This run uses the IHP SG13G2 PDK with a modified .lib file. The gates' delay, capacitance and power values were changed, so the results differ from those of the original IHP SG13G2. The other PDK files (.lef, .gds, wire RC) are unchanged.

## src/rtl/mem_port_arbiter.sv

```systemverilog
// mem_port_arbiter: shares one AXI4-Lite master between instruction fetch (I)
// and data access (D). D normally wins a tie; I is forced through after
// MAX_D_STREAK back-to-back D grants made while I was waiting.
module mem_port_arbiter #(
    parameter int unsigned MAX_D_STREAK   = 3,
    parameter int unsigned TIMEOUT_CYCLES = 255
) (
    input  logic        clk,
    input  logic        rst_n,
    // instruction fetch requester
    input  logic        i_req,
    input  logic [15:0] i_addr,
    output logic        i_ack,
    output logic [15:0] i_rdata,
    // data requester
    input  logic        d_req,
    input  logic        d_rw,
    input  logic [15:0] d_addr,
    input  logic [15:0] d_wdata,
    output logic        d_ack,
    output logic [15:0] d_rdata,
    // shared status
    output logic        err,
    output logic        busy,
    // AXI4-Lite master side
    output logic        m_init,
    output logic        m_rw,
    output logic [15:0] m_addr,
    output logic [15:0] m_wdata,
    input  logic [15:0] m_rdata,
    input  logic        m_done,
    input  logic        m_error
);

    typedef enum logic [1:0] {StIdle, StIssue, StWait, StResp} state_e;

    localparam logic [7:0] TmoLimit  = 8'(TIMEOUT_CYCLES);
    localparam logic [7:0] StreakMax = 8'(MAX_D_STREAK);

    state_e      r_state;
    logic        r_owner_d;
    logic [7:0]  r_streak;
    logic [7:0]  r_tmo_cnt;
    logic        r_m_init;
    logic        r_m_rw;
    logic [15:0] r_m_addr;
    logic [15:0] r_m_wdata;
    logic        r_i_ack;
    logic        r_d_ack;
    logic [15:0] r_i_rdata;
    logic [15:0] r_d_rdata;
    logic        r_err;

    logic        w_grant_any;
    logic        w_grant_d;
    logic [7:0]  w_tmo_next;
    logic        w_tmo_hit;
    logic        w_finish;
    logic [15:0] w_rsp_data;
    logic        w_rsp_err;

    // Arbitration and response selection; m_done takes priority over the timeout.
    always_comb begin
        w_grant_any = i_req | d_req;
        w_grant_d   = d_req & (~i_req | (r_streak != StreakMax));
        w_tmo_next  = r_tmo_cnt + 8'd1;
        w_tmo_hit   = (w_tmo_next == TmoLimit);
        w_finish    = m_done | w_tmo_hit;
        w_rsp_data  = m_done ? m_rdata : 16'h0000;
        w_rsp_err   = m_done ? m_error : 1'b1;
    end

    // Main FSM with registered outputs; acks, rdata and err are single-cycle.
    always_ff @(posedge clk) begin
        if (!rst_n) begin
            r_state   <= StIdle;
            r_owner_d <= 1'b0;
            r_streak  <= 8'd0;
            r_tmo_cnt <= 8'd0;
            r_m_init  <= 1'b0;
            r_m_rw    <= 1'b0;
            r_m_addr  <= 16'h0000;
            r_m_wdata <= 16'h0000;
            r_i_ack   <= 1'b0;
            r_d_ack   <= 1'b0;
            r_i_rdata <= 16'h0000;
            r_d_rdata <= 16'h0000;
            r_err     <= 1'b0;
        end else begin
            r_m_init  <= 1'b0;
            r_i_ack   <= 1'b0;
            r_d_ack   <= 1'b0;
            r_i_rdata <= 16'h0000;
            r_d_rdata <= 16'h0000;
            r_err     <= 1'b0;
            unique case (r_state)
                StIdle: begin
                    if (w_grant_any) begin
                        r_state  <= StIssue;
                        r_m_init <= 1'b1;
                        if (w_grant_d) begin
                            r_owner_d <= 1'b1;
                            r_m_rw    <= d_rw;
                            r_m_addr  <= d_addr;
                            r_m_wdata <= d_wdata;
                            // streak only counts D wins that kept I waiting
                            if (i_req) begin
                                if (r_streak != StreakMax) begin
                                    r_streak <= r_streak + 8'd1;
                                end
                            end else begin
                                r_streak <= 8'd0;
                            end
                        end else begin
                            r_owner_d <= 1'b0;
                            r_m_rw    <= 1'b0;
                            r_m_addr  <= i_addr;
                            r_m_wdata <= 16'h0000;
                            r_streak  <= 8'd0;
                        end
                    end
                end
                StIssue: begin
                    r_tmo_cnt <= 8'd0;
                    r_state   <= StWait;
                end
                StWait: begin
                    if (w_finish) begin
                        r_state <= StResp;
                        r_err   <= w_rsp_err;
                        if (r_owner_d) begin
                            r_d_ack   <= 1'b1;
                            r_d_rdata <= w_rsp_data;
                        end else begin
                            r_i_ack   <= 1'b1;
                            r_i_rdata <= w_rsp_data;
                        end
                    end else begin
                        r_tmo_cnt <= w_tmo_next;
                    end
                end
                StResp: begin
                    r_state <= StIdle;
                end
                default: begin
                    r_state <= StIdle;
                end
            endcase
        end
    end

    assign busy    = (r_state != StIdle);
    assign m_init  = r_m_init;
    assign m_rw    = r_m_rw;
    assign m_addr  = r_m_addr;
    assign m_wdata = r_m_wdata;
    assign i_ack   = r_i_ack;
    assign d_ack   = r_d_ack;
    assign i_rdata = r_i_rdata;
    assign d_rdata = r_d_rdata;
    assign err     = r_err;

endmodule

```

## config.mk

```make
export PLATFORM = ihp-sg13g2
export DESIGN_NAME = mem_port_arbiter
export DESIGN_NICKNAME = d
export VERILOG_FILES = /design/src/rtl/mem_port_arbiter.sv
export SDC_FILE = /design/constraint.sdc
export NUM_CORES = 1
export LEC_CHECK = 0
export ABC_AREA = 1
export BUFFER_PORTS_ARGS = -buffer_cell sg13g2_buf_2
export CORE_MARGIN = 25
export CORE_UTILIZATION = 45
export CTS_CLUSTER_SIZE = 4
export DETAILED_ROUTE_END_ITERATION = 8
export LIB_FILES = /design/modified/sg13g2_stdcell_typ_1p20V_25C.lib
export PLACE_DENSITY_LB_ADDON = 0.15
export SLEW_MARGIN = 20
export SYNTH_ARGS = -nofsm -noshare
export SYNTH_HDL_FRONTEND = slang
export SYNTH_SLANG_ARGS = --single-unit
```

## constraint.sdc

```tcl
create_clock -name clk -period 3 [get_ports clk]
set_clock_uncertainty 0.1 [all_clocks]
set_input_delay 0.3 -clock clk [delete_from_list [all_inputs] [get_ports clk]]
set_output_delay 0.3 -clock clk [all_outputs]
set_load 0.02 [all_outputs]
```

## ihp-sg13g2_excerpts/config.mk

```make
# Some lines of ihp-sg13g2/config.mk
# The design's config.mk overrides what is set with ?=.
export DONT_USE_CELLS += \
sg13g2_lgcp_1 \
sg13g2_sighold \
sg13g2_slgcp_1 \
sg13g2_dfrbp_2
export IO_PLACER_V ?= Metal2
export IO_PLACER_H ?= Metal3
export MIN_ROUTING_LAYER    ?= Metal2
export MAX_ROUTING_LAYER    ?= Metal5
```

## ihp-sg13g2_excerpts/tech.lef

```lef
# Some lines of ihp-sg13g2/lef/sg13g2_tech.lef
LAYER Metal2
  TYPE ROUTING ;
  DIRECTION VERTICAL ;
  PITCH 0.48 ;
  WIDTH 0.20 ;
END Metal2
LAYER Metal3
  TYPE ROUTING ;
  DIRECTION HORIZONTAL ;
  PITCH 0.42 ;
  WIDTH 0.20 ;
END Metal3
LAYER Metal4
  TYPE ROUTING ;
  DIRECTION VERTICAL ;
  PITCH 0.48 ;
  WIDTH 0.20 ;
END Metal4
LAYER Metal5
  TYPE ROUTING ;
  DIRECTION HORIZONTAL ;
  PITCH 0.42 ;
  WIDTH 0.20 ;
END Metal5
# Some lines of ihp-sg13g2/lef/sg13g2_stdcell.lef
SITE CoreSite
  CLASS CORE ;
  SIZE 0.48 BY 3.78 ;
END CoreSite
```

## ihp-sg13g2_excerpts/setRC.tcl

```tcl
# Some lines of ihp-sg13g2/setRC.tcl
# Resistance in kohm and capacitance in pF, per um of wire. Final timing uses extracted values instead.
set_layer_rc -layer Metal2 -resistance 2.53519E-03 -capacitance 1.69121E-04
set_layer_rc -layer Metal3 -resistance 1.54329E-03 -capacitance 1.82832E-04
set_layer_rc -layer Metal4 -resistance 6.31424E-04 -capacitance 1.66454E-04
set_layer_rc -layer Metal5 -resistance 6.84051E-04 -capacitance 8.57431E-05
set_wire_rc -signal -resistance 2.07259E-03 -capacitance 1.73072E-04
set_wire_rc -clock -resistance 2.48603E-03 -capacitance 1.44812E-04
```

## ihp-sg13g2_excerpts/modified/cells.lib

```liberty
/* Modified .lib (not the original IHP SG13G2 values) */
/* Excerpt of the modified library that the flow read. It holds, for a selection of cell families,
   the type with the most total area after synthesis (run 1). It also covers part of the worst setup
   path after synthesis (run 1). Delay tables are given for some arcs of that path, cut to the rows
   and columns near its slews and loads. Further tables are examples, with their first few index
   points only. Other cells, attributes and tables are omitted. */
/* /design/modified/sg13g2_stdcell_typ_1p20V_25C.lib (modified) */
library (sg13g2_stdcell_typ_1p20V_25C) {
  delay_model : table_lookup;
  capacitive_load_unit (1,pf);
  leakage_power_unit : "1pW";
  time_unit : "1ns";
  voltage_unit : "1V";
  nom_voltage : 1.2;
  power_lut_template (POWER_7x7ds1) {
    variable_1 : input_transition_time;
    variable_2 : total_output_net_capacitance;
  }
  lu_table_template (TIMING_DELAY_7x7ds1) {
    variable_1 : input_net_transition;
    variable_2 : total_output_net_capacitance;
  }
  power_lut_template (passive_POWER_7x1ds1) {
    variable_1 : input_transition_time;
  }
  cell (sg13g2_a22oi_1) {
    area : 10.8486;
    cell_leakage_power : 193.022;
    pin (Y) {
      direction : "output";
      function : "!((A1*A2)+(B1*B2))";
      timing () {
        related_pin : "A1";
        timing_sense : negative_unate;
        timing_type : combinational;
        cell_rise (TIMING_DELAY_7x7ds1) {
          index_1 ("0.0186, 0.0966");
          index_2 ("0.001, 0.0234, 0.039");
          values ( \
            "0.0767869, 0.263481, 0.391552", \
            "0.11648, 0.310776, 0.439376" \
          );
        }
      }
      internal_power () {
        related_pin : "B2";
        rise_power (POWER_7x7ds1) {
          index_1 ("0.0186, 0.0966, 0.174");
          index_2 ("0.001, 0.0234, 0.039");
          values ( \
            "0.00461983, 0.00505607, 0.00503501", \
            "0.00414707, 0.00465238, 0.00476025", \
            "0.00424063, 0.00461773, 0.0046025" \
          );
        }
      }
    }
    pin (A1) {
      direction : "input";
      capacitance : 0.00332086;
    }
    pin (A2) {
      direction : "input";
      capacitance : 0.00331239;
    }
    pin (B1) {
      direction : "input";
      capacitance : 0.00325052;
    }
    pin (B2) {
      direction : "input";
      capacitance : 0.00322647;
    }
  }
  cell (sg13g2_and2_1) {
    area : 9.072;
    cell_leakage_power : 133.482;
    pin (X) {
      direction : "output";
      function : "(A*B)";
      timing () {
        related_pin : "A";
        timing_sense : positive_unate;
        timing_type : combinational;
        cell_rise (TIMING_DELAY_7x7ds1) {
          index_1 ("0.0186, 0.0966");
          index_2 ("0.001, 0.0234");
          values ( \
            "0.078894, 0.160748", \
            "0.1172, 0.200212" \
          );
        }
      }
    }
    pin (A) {
      direction : "input";
      capacitance : 0.00231373;
    }
    pin (B) {
      direction : "input";
      capacitance : 0.00230787;
    }
  }
  cell (sg13g2_buf_8) {
    area : 23.5872;
    cell_leakage_power : 699.617;
    pin (X) {
      direction : "output";
      function : "A";
      timing () {
        related_pin : "A";
        timing_sense : positive_unate;
        timing_type : combinational;
        cell_fall (TIMING_DELAY_7x7ds1) {
          index_1 ("0.0966, 0.174");
          index_2 ("0.001, 0.1872, 0.312");
          values ( \
            "0.193382, 0.322215, 0.391267", \
            "0.241128, 0.374138, 0.443219" \
          );
        }
      }
    }
    pin (A) {
      direction : "input";
      capacitance : 0.00967933;
    }
  }
  cell (sg13g2_dfrbpq_1) {
    area : 48.9888;
    cell_leakage_power : 541.147;
    pin (Q) {
      direction : "output";
      function : "IQ";
      timing () {
        related_pin : "CLK";
        timing_sense : non_unate;
        timing_type : rising_edge;
        cell_rise (TIMING_DELAY_7x7ds1) {
          index_1 ("0.0186, 0.0966, 0.174");
          index_2 ("0.001, 0.0234, 0.039");
          values ( \
            "0.314187, 0.445328, 0.532393", \
            "0.389705, 0.522001, 0.609299", \
            "0.4413, 0.573352, 0.660629" \
          );
        }
      }
    }
    pin (CLK) {
      direction : "input";
      capacitance : 0.00285277;
      internal_power () {
        rise_power (passive_POWER_7x1ds1) {
          index_1 ("0.0186, 0.0966, 0.174");
          values ( \
            "0.00961072, 0.00927463, 0.0092976" \
          );
        }
      }
    }
    pin (D) {
      direction : "input";
      capacitance : 0.00146221;
    }
    pin (RESET_B) {
      direction : "input";
      capacitance : 0.00523926;
    }
    ff (IQ,IQN) {
      clear : "RESET_B'";
      clocked_on : "CLK";
      next_state : "D";
    }
  }
  cell (sg13g2_inv_1) {
    area : 5.4432;
    cell_leakage_power : 76.2339;
    pin (Y) {
      direction : "output";
      function : "!(A)";
      timing () {
        related_pin : "A";
        timing_sense : negative_unate;
        timing_type : combinational;
        cell_rise (TIMING_DELAY_7x7ds1) {
          index_1 ("0.0186, 0.0966, 0.174");
          index_2 ("0.001, 0.0234");
          values ( \
            "0.0318753, 0.13159", \
            "0.0617418, 0.197437", \
            "0.0766619, 0.249597" \
          );
        }
      }
    }
    pin (A) {
      direction : "input";
      capacitance : 0.00389973;
    }
  }
  cell (sg13g2_nand2_1) {
    area : 7.2576;
    cell_leakage_power : 75.5584;
    pin (Y) {
      direction : "output";
      function : "!(A*B)";
      internal_power () {
        related_pin : "B";
        rise_power (POWER_7x7ds1) {
          index_1 ("0.0186, 0.0966");
          index_2 ("0.001, 0.0234, 0.039");
          values ( \
            "0.00276214, 0.00297105, 0.0029361", \
            "0.00254612, 0.00277829, 0.00278565" \
          );
        }
      }
    }
    pin (A) {
      direction : "input";
      capacitance : 0.00268391;
    }
    pin (B) {
      direction : "input";
      capacitance : 0.00276965;
    }
  }
  cell (sg13g2_nand2_2) {
    area : 10.8864;
    pin (Y) {
      direction : "output";
      function : "!(A*B)";
      timing () {
        related_pin : "A";
        timing_sense : negative_unate;
        timing_type : combinational;
        cell_rise (TIMING_DELAY_7x7ds1) {
          index_1 ("0.0966, 0.174");
          index_2 ("0.001, 0.0468");
          values ( \
            "0.0518326, 0.172038", \
            "0.0637387, 0.216741" \
          );
        }
      }
    }
    pin (A) {
      direction : "input";
      capacitance : 0.00520021;
    }
    pin (B) {
      direction : "input";
      capacitance : 0.00531321;
    }
  }
  cell (sg13g2_nor2_2) {
    area : 10.8864;
    pin (Y) {
      direction : "output";
      function : "!(A+B)";
      timing () {
        related_pin : "B";
        timing_sense : negative_unate;
        timing_type : combinational;
        cell_rise (TIMING_DELAY_7x7ds1) {
          index_1 ("0.0186, 0.0966, 0.174");
          index_2 ("0.001, 0.0234");
          values ( \
            "0.0385155, 0.123153", \
            "0.0639653, 0.16522", \
            "0.077061, 0.2004" \
          );
        }
      }
    }
    pin (A) {
      direction : "input";
      capacitance : 0.00638365;
    }
    pin (B) {
      direction : "input";
      capacitance : 0.00616475;
    }
  }
  cell (sg13g2_nor3_2) {
    area : 16.3296;
    cell_leakage_power : 126.283;
    pin (Y) {
      direction : "output";
      function : "!(A+B+C)";
    }
    pin (A) {
      direction : "input";
      capacitance : 0.00633566;
    }
    pin (B) {
      direction : "input";
      capacitance : 0.00632698;
    }
    pin (C) {
      direction : "input";
      capacitance : 0.00612904;
    }
  }
  cell (sg13g2_o21ai_1) {
    area : 9.072;
    cell_leakage_power : 127.906;
    pin (Y) {
      direction : "output";
      function : "!((A1+A2)*B1)";
      timing () {
        related_pin : "A1";
        timing_sense : negative_unate;
        timing_type : combinational;
        cell_rise (TIMING_DELAY_7x7ds1) {
          index_1 ("0.0186, 0.0966, 0.174");
          index_2 ("0.001, 0.0234, 0.039");
          values ( \
            "0.0768677, 0.257171, 0.380632", \
            "0.109651, 0.294437, 0.418223", \
            "0.130967, 0.32633, 0.450569" \
          );
        }
      }
    }
    pin (A1) {
      direction : "input";
      capacitance : 0.00441673;
    }
    pin (A2) {
      direction : "input";
      capacitance : 0.00437619;
    }
    pin (B1) {
      direction : "input";
      capacitance : 0.00420462;
    }
  }
  cell (sg13g2_tiehi) {
    area : 7.2576;
    cell_leakage_power : 79.5506;
    pin (L_HI) {
      direction : "output";
      function : "1";
    }
  }
}
```

# results with the modified .lib
== The excerpt's cells in the synthesized netlist (run 1) ==
{| class="wikitable"
|+ Instances and area
! cell type !! count !! area (sq um)
|-
| dfrbpq_1 || 88 || 4311.0
|-
| nand2_1 || 58 || 420.9
|-
| a22oi_1 || 38 || 412.2
|-
| nor3_2 || 18 || 293.9
|-
| inv_1 || 39 || 212.3
|-
| buf_8 || 4 || 94.3
|-
| nor2_2 || 7 || 76.2
|-
| nand2_2 || 4 || 43.5
|-
| and2_1 || 3 || 27.2
|-
| o21ai_1 || 3 || 27.2
|-
| tiehi || 1 || 7.3
|-
| other types (17) || 132 || 1204.8
|-
| all cells || 395 || 7131.0
|}

== Slew, load and delay along the worst setup path after synthesis (run 1) ==
OpenSTA, ideal clock, no wires.

* Path type: reg2reg
* Launch clock arrival: 0.0000 ns

{| class="wikitable"
|+ Arc by arc
! cell type !! timing arc !! edge in and out !! input transition (ns) !! fanout !! output load (pF) !! arc delay (ns)
|-
| dfrbpq_1 || CLK -> Q || rise -> rise || 0.0000 || 4 || 0.0171 || 0.3903
|-
| nand2_2 || A -> Y || rise -> fall || 0.1588 || 3 || 0.0125 || 0.1242
|-
| nor2_2 || B -> Y || fall -> rise || 0.0951 || 4 || 0.0147 || 0.1252
|-
| nand2_2 || A -> Y || rise -> fall || 0.1094 || 2 || 0.0076 || 0.0913
|-
| nand2b_2 || B -> Y || fall -> rise || 0.0674 || 2 || 0.0050 || 0.0518
|-
| nand3_1 || A -> Y || rise -> fall || 0.0408 || 2 || 0.0078 || 0.1241
|-
| nand2_2 || A -> Y || fall -> rise || 0.1241 || 4 || 0.0145 || 0.0948
|-
| nand3_1 || A -> Y || rise -> fall || 0.0771 || 1 || 0.0095 || 0.1571
|-
| buf_8 || A -> X || fall -> fall || 0.1446 || 8 || 0.0407 || 0.2510
|-
| buf_16 || A -> X || fall -> fall || 0.0679 || 10 || 0.0573 || 0.1866
|-
| nor3_2 || C -> Y || fall -> rise || 0.0544 || 1 || 0.0014 || 0.0732
|}

* Arrival time: 1.6694 ns
* Required time: 2.6057 ns
* Path slack: 0.9363 ns

# results with the modified .lib
==> results.toml, run 1 <==
[global_route]
grt_remaining_overflow = 0
grt_pass1_vias = 3808
antenna_found_initial = 0
grt_max_degree = 17
grt_pass1_wl_um = 26500
grt_util_all_layers_pct = 7.62

[place]
place_congestion = 0.567
io_buffers = 140
dp_hpwl_um = 12800
dp.cells = 631
placement.cell_area_um2 = 8950
dp_slack_ps = 506

[sta]
setup_slack_ps = 239
rsz0062_at_grt = "false"
layout_worst_path_cycle_share_pct = 92.0
fin_setup_tns_ps = 0
drv_slew = 0
timing.fmax_mhz = 362
fanout_violations = 1
period_minus_slack_ps = 2760
slew_headroom_pct = 80.6
worst_pin_slew_ps = 486
setup_viol = 0
whs_ps = 514
finalHoldViolCount = 0

[route]
drt-total-wl_um = 17300
ant_nets = 0
vias_per_cell = 5.12
wl_per_cell_um = 23.8
detail_route.iter0.violations = 202
num_vias = 3722
firstDrtPassIters = 4
drc = 0

[synthesis]
synth_seq_cells = 88
netlist_instances = 395
syn_area_um2 = 7130
synthTopCellsByArea = "dfrbpq_1 (60%), nand2_1 (5.9%), a22oi_1 (5.8%)"
yosysTopAreaCellShare_pct = 60.5
yosys_warnings = 1
synth.largest_area_cell = "dfrbpq_1"
ys.flop_type = "dfrbpq_1"
syn_avg_cell_area_um2 = 18.1
yosys-top-cells-count = "dfrbpq_1 (88), nand2_1 (58), inv_1 (39)"
synth_cell_types = 28
yosysSeqAreaShare_pct = 60.5
synth.most_common_cell = "dfrbpq_1"

[power_and_ir_drop]
switchingPower_mw = 0.499
comb_power_share_pct = 13.8
ir_drop_v = 0.00713
clock_power_share_pct = 36.9
power_density_nw_per_um2 = 278
seqPwrFrac_pct = 49.3
p_leak_nw = 456
swShare_pct = 17.0
intPower_mw = 2.44

[layout]
post-route-cell-area_um2 = 10600
layout.cells.non_filler = 727
drive_above_1_share_pct = 27.8
diodes = 0
nets = 792
area_delta_synth_final_pct = 48.2

[critical_path]
cp_cell_sequence = "nor2_2, inv_1, nor2_2, inv_4, buf_2, a21oi_1, a22oi_1, dlygate4sd3_1"
cp-start-kind = "register"
critPathSlowestCell = "dlygate4sd3_1"
crit_top_cell = "nor2_2"
critPathLaunch = "r_state[0]"
path_max_fanout = 7
cp-end-kind = "register"
crit_arrival_ps = 3170
r2r_cells = 8
worstSetupPathType = "reg -> reg"
critPathMaxStageDelay_ps = 770
required_ps = 3410
timing.rr.start = "r_state[0]"

[die]
core_um2 = 15200
dieArea_um2 = 30900
ios = 141
die_h_um = 176
die_w_um = 176
fp-row-count = 32
tap-cell-count = 0
initial_core_util_pct = 47.1

[hold_path]
hold_path.class = "in -> reg"
min_path_cells = 4
hp-start = "m_error"

[clock_network]
cts_tree = "done"
cts_buffers = 17
clk_latency_ps = 740
clock_sink_count = 88
htree_levels = 4
cts-root-buf = "buf_4"
clkTransAtPathRegs_ps = 80
cts.path.max_buffers = 2
post-cts-setup-buffers = 0

[status]
run_status = "finished with violations"
failed_checks = "max-fanout violations"

[job]
cap_viol_max_count = 0
[power by group through the flow]
| stage | combinational (mW) | clock [mW] | sequential, mW |
|---|---|---|---|
| 6_report | 0.404 | 1.08 | 1.45 |
| 3_5_place_dp | 0.307 | 0 | 1.48 |
| 5_1_grt | 0.435 | 1.16 | 1.45 |
| 2_1_floorplan | 0.144 | 0 | 1.51 |
| 4_1_cts | 0.398 | 1.11 | 1.45 |
| 3_3_place_gp | 0.301 | 0 | 1.48 |
[through the flow]
stage	utilization [%]	total power, mW
after floorplan	-	1.65
final	69.8	2.94
after CTS	69.8	2.95
after detailed placement	59.0	1.79
after global routing	69.8	3.04
after global placement	59.0	1.78
[critical path: cells and delay by family (launching register included)]
kind | cells | cell delay, ps
AO/OA/AOI/OAI | 2 | 240
flip-flops | 1 | 490
buffers and inverters | 4 | 1330
AND/OR/NAND/NOR | 2 | 380
[repair_timing]
item | 4_1_cts | 5_1_grt
endpoints found under the setup margin | 0 | 1
gates resized for setup | 0 | 1
endpoints found under the hold margin | 69 | 0
hold buffers | 71 | 0
[routing by layer]
| metal | track usage [%] | part of all wire, % | up-vias | wire length, um |
|---|---|---|---|---|
| Metal5 | 0 | 0 | - | 0 |
| Metal4 | 0 | 2.0 | 0 | 354 |
| Metal3 | 11.4 | 43 | 79 | 7450 |
| Metal2 | 20.1 | 55 | 1693 | 9520 |
| Metal1 | - | - | 1950 | - |
[layout make-up]
class	instances	area (um^2)
Inverter	44	256
Sequential cell	88	4310
Multi-Input combinational cell	242	2260
Tie cell	88	639
Fill cell	688	4580
Clock buffer	25	464
Timing Repair Buffer	240	2640
[logic make-up after synthesis]
family          synth area share [%]
compound gates                  9.72
buf+inv                         7.76
flops                           60.5
other cells                    0.102
simple gates                    22.0
[final timing paths]
| kind | endpoint | slack (ps) |
|---|---|---|
| worst min-delay path | err | 510 |
| worst min register to register | m_addr[0] | 520 |
| worst max-delay path | m_addr[11] | 240 |
| worst max register to register | m_addr[11] | 240 |
[layout by cell type, fill, tap and decap left out, types with 2 or more instances in the layout]
cell,instances
nand2_2,4
inv_2,3
nor3_2,18
nor2b_1,4
nand2_1,58
nor2_1,37
dfrbpq_1,88
nand3_1,13
nand2b_1,4
buf_2,149
nor3_1,19
tiehi,88
buf_1,28
nand4_1,2
a22oi_1,38
inv_1,39
dlygate4sd3_1,71
buf_8,16
nor2_2,7
o21ai_1,3
a21oi_1,28
inv_4,2
and2_1,3
[sequential cells by signal (all words and copies together), names as in the netlist, 2 cells and up]
register and count:
d_rdata 16, i_rdata 16, m_addr 16, m_wdata 16, r_state 2, r_streak 8, r_tmo_cnt 8
Power figures use the tool's default switching activity.
==> run 2, diff against run 1 <==
- HOLD_SLACK_MARGIN: default -> 0.1
- PLACE_DENSITY_LB_ADDON: 0.15 -> 0.2
# results with the modified .lib
==> results.toml, run 2 (synthesized netlist as in run 1, its figures left out) <==
[power_and_ir_drop]
comb_power_share_pct = 13.7
seqPwrFrac_pct = 49.0
switchingPower_mw = 0.515
clock_power_share_pct = 37.3
p_leak_nw = 458
intPower_mw = 2.44
ir_drop_v = 0.00756
power_density_nw_per_um2 = 278
swShare_pct = 17.4

[sta]
fanout_violations = 1
fin_setup_tns_ps = 0
setup_viol = 0
drv_slew = 0
worst_pin_slew_ps = 499
period_minus_slack_ps = 2630
slew_headroom_pct = 80.1
timing.fmax_mhz = 380
layout_worst_path_cycle_share_pct = 87.8
finalHoldViolCount = 0
rsz0062_at_grt = "false"

[clock_network]
cts.path.max_buffers = 2
cts_hold_buf = 73
clk_latency_ps = 760
cts_resized = 0
cts_buffers = 17
cts-root-buf = "buf_4"
clock_sink_count = 88
clkTransAtPathRegs_ps = 90
cts_tree = "done"
post-cts-setup-buffers = 0
htree_levels = 4

[die]
tap-cell-count = 0
die_w_um = 176
die_h_um = 176
fp-row-count = 32
ios = 141
initial_core_util_pct = 47.1
core_um2 = 15200
dieArea_um2 = 30900

[layout]
final_common_cell = "buf_2"
layout.cells.non_filler = 730
drive_above_1_share_pct = 27.5
diodes = 0
n_fill_cell = 672
mostFrequentLayoutCells = "buf_2 (148), dfrbpq_1 (88), tiehi (88)"
nets = 795
area_delta_synth_final_pct = 48.8

[hold_path]
hold_path.class = "in -> reg"

[critical_path]
cp-start-kind = "register"
cp-end-kind = "register"
worstSetupPathType = "reg -> reg"
required_ps = 3350
path_max_fanout = 8
crit_arrival_ps = 2980

[global_route]
grt_max_degree = 17
grt_remaining_overflow = 0
grt_util_all_layers_pct = 7.79
grt_pass1_wl_um = 26700
grt_pass1_vias = 3876
antenna_found_initial = 0

[place]
place_congestion = 0.577
dp.cells = 632
dp_hpwl_um = 12700
io_buffers = 140

[route]
ant_nets = 0
firstDrtPassIters = 4
route.metal4.wl_um = 748
wl_per_cell_um = 24.5
vias_per_cell = 5.19
wl_metal2_um = 9580
drt-total-wl_um = 17900
detail_route.iter0.violations = 256
wl_metal3_um = 7550
num_vias = 3787
top_layer_used = "Metal4"
drc = 0

[status]
failed_checks = "max-fanout violations"
run_status = "finished with violations"

[job]
cap_viol_max_count = 0
[run 2: final timing paths]
kind                      to        from  slack (ps)  depth (start not counted)
setup reg to reg   m_addr[9]  r_state[0]         370                          8
hold reg to reg   m_addr[12]  m_addr[12]         520                          2
setup / recovery   m_addr[9]  r_state[0]         370                          8
hold / removal     m_addr[3]   d_addr[3]         510                          4
[run 2: critical path, cell delays in order (launching register included)]
cell and delay, ps:
dfrbpq_1 500, nor2_2 110, inv_1 110, nor2_2 250, inv_4 140, buf_1 340
buf_1 410, a21oi_1 190, a22oi_1 170
[run 2: layout make-up]
class / instances / area, um^2 / share of cell area (%)
Multi-Input combinational cell: 242 / 2260 / 21.3
Sequential cell: 88 / 4310 / 40.6
Tie cell: 88 / 639 / 6.02
Inverter: 44 / 256 / 2.41
Timing Repair Buffer: 243 / 2680 / 25.3
Clock buffer: 25 / 464 / 4.38
[run 2: power groups by stage]
stage               Sequential [mW]  Combinational (mW)  Clock, mW
finish                         1.45               0.404       1.10
detailed placement             1.48               0.303          0
floorplan                      1.51               0.144          0
global placement               1.48               0.301          0
CTS                            1.45               0.395       1.13
global route                   1.45               0.433       1.18
[run 2: routing by layer]
| metal | vias up | GRT usage [%] |
|---|---|---|
| Metal1 | 1957 | - |
| Metal3 | 117 | 11.5 |
| Metal5 | - | 0 |
| Metal4 | 0 | 0.317 |
| Metal2 | 1713 | 20.3 |
[run 2: per-stage QoR]
stage | total power, mW | hold slack (ps) | worst slack, ps | utilization, % | area (um^2)
after global placement | 1.78 | 462 | 637 | 59.1 | 8950
after CTS | 2.97 | 470 | 459 | 70.0 | 10600
after floorplan | 1.65 | 330 | 936 | - | 7760
after detailed placement | 1.79 | 481 | 547 | 59.1 | 8950
after global routing | 3.06 | 476 | 234 | 70.0 | 10600
final | 2.95 | 508 | 365 | 70.0 | 10600
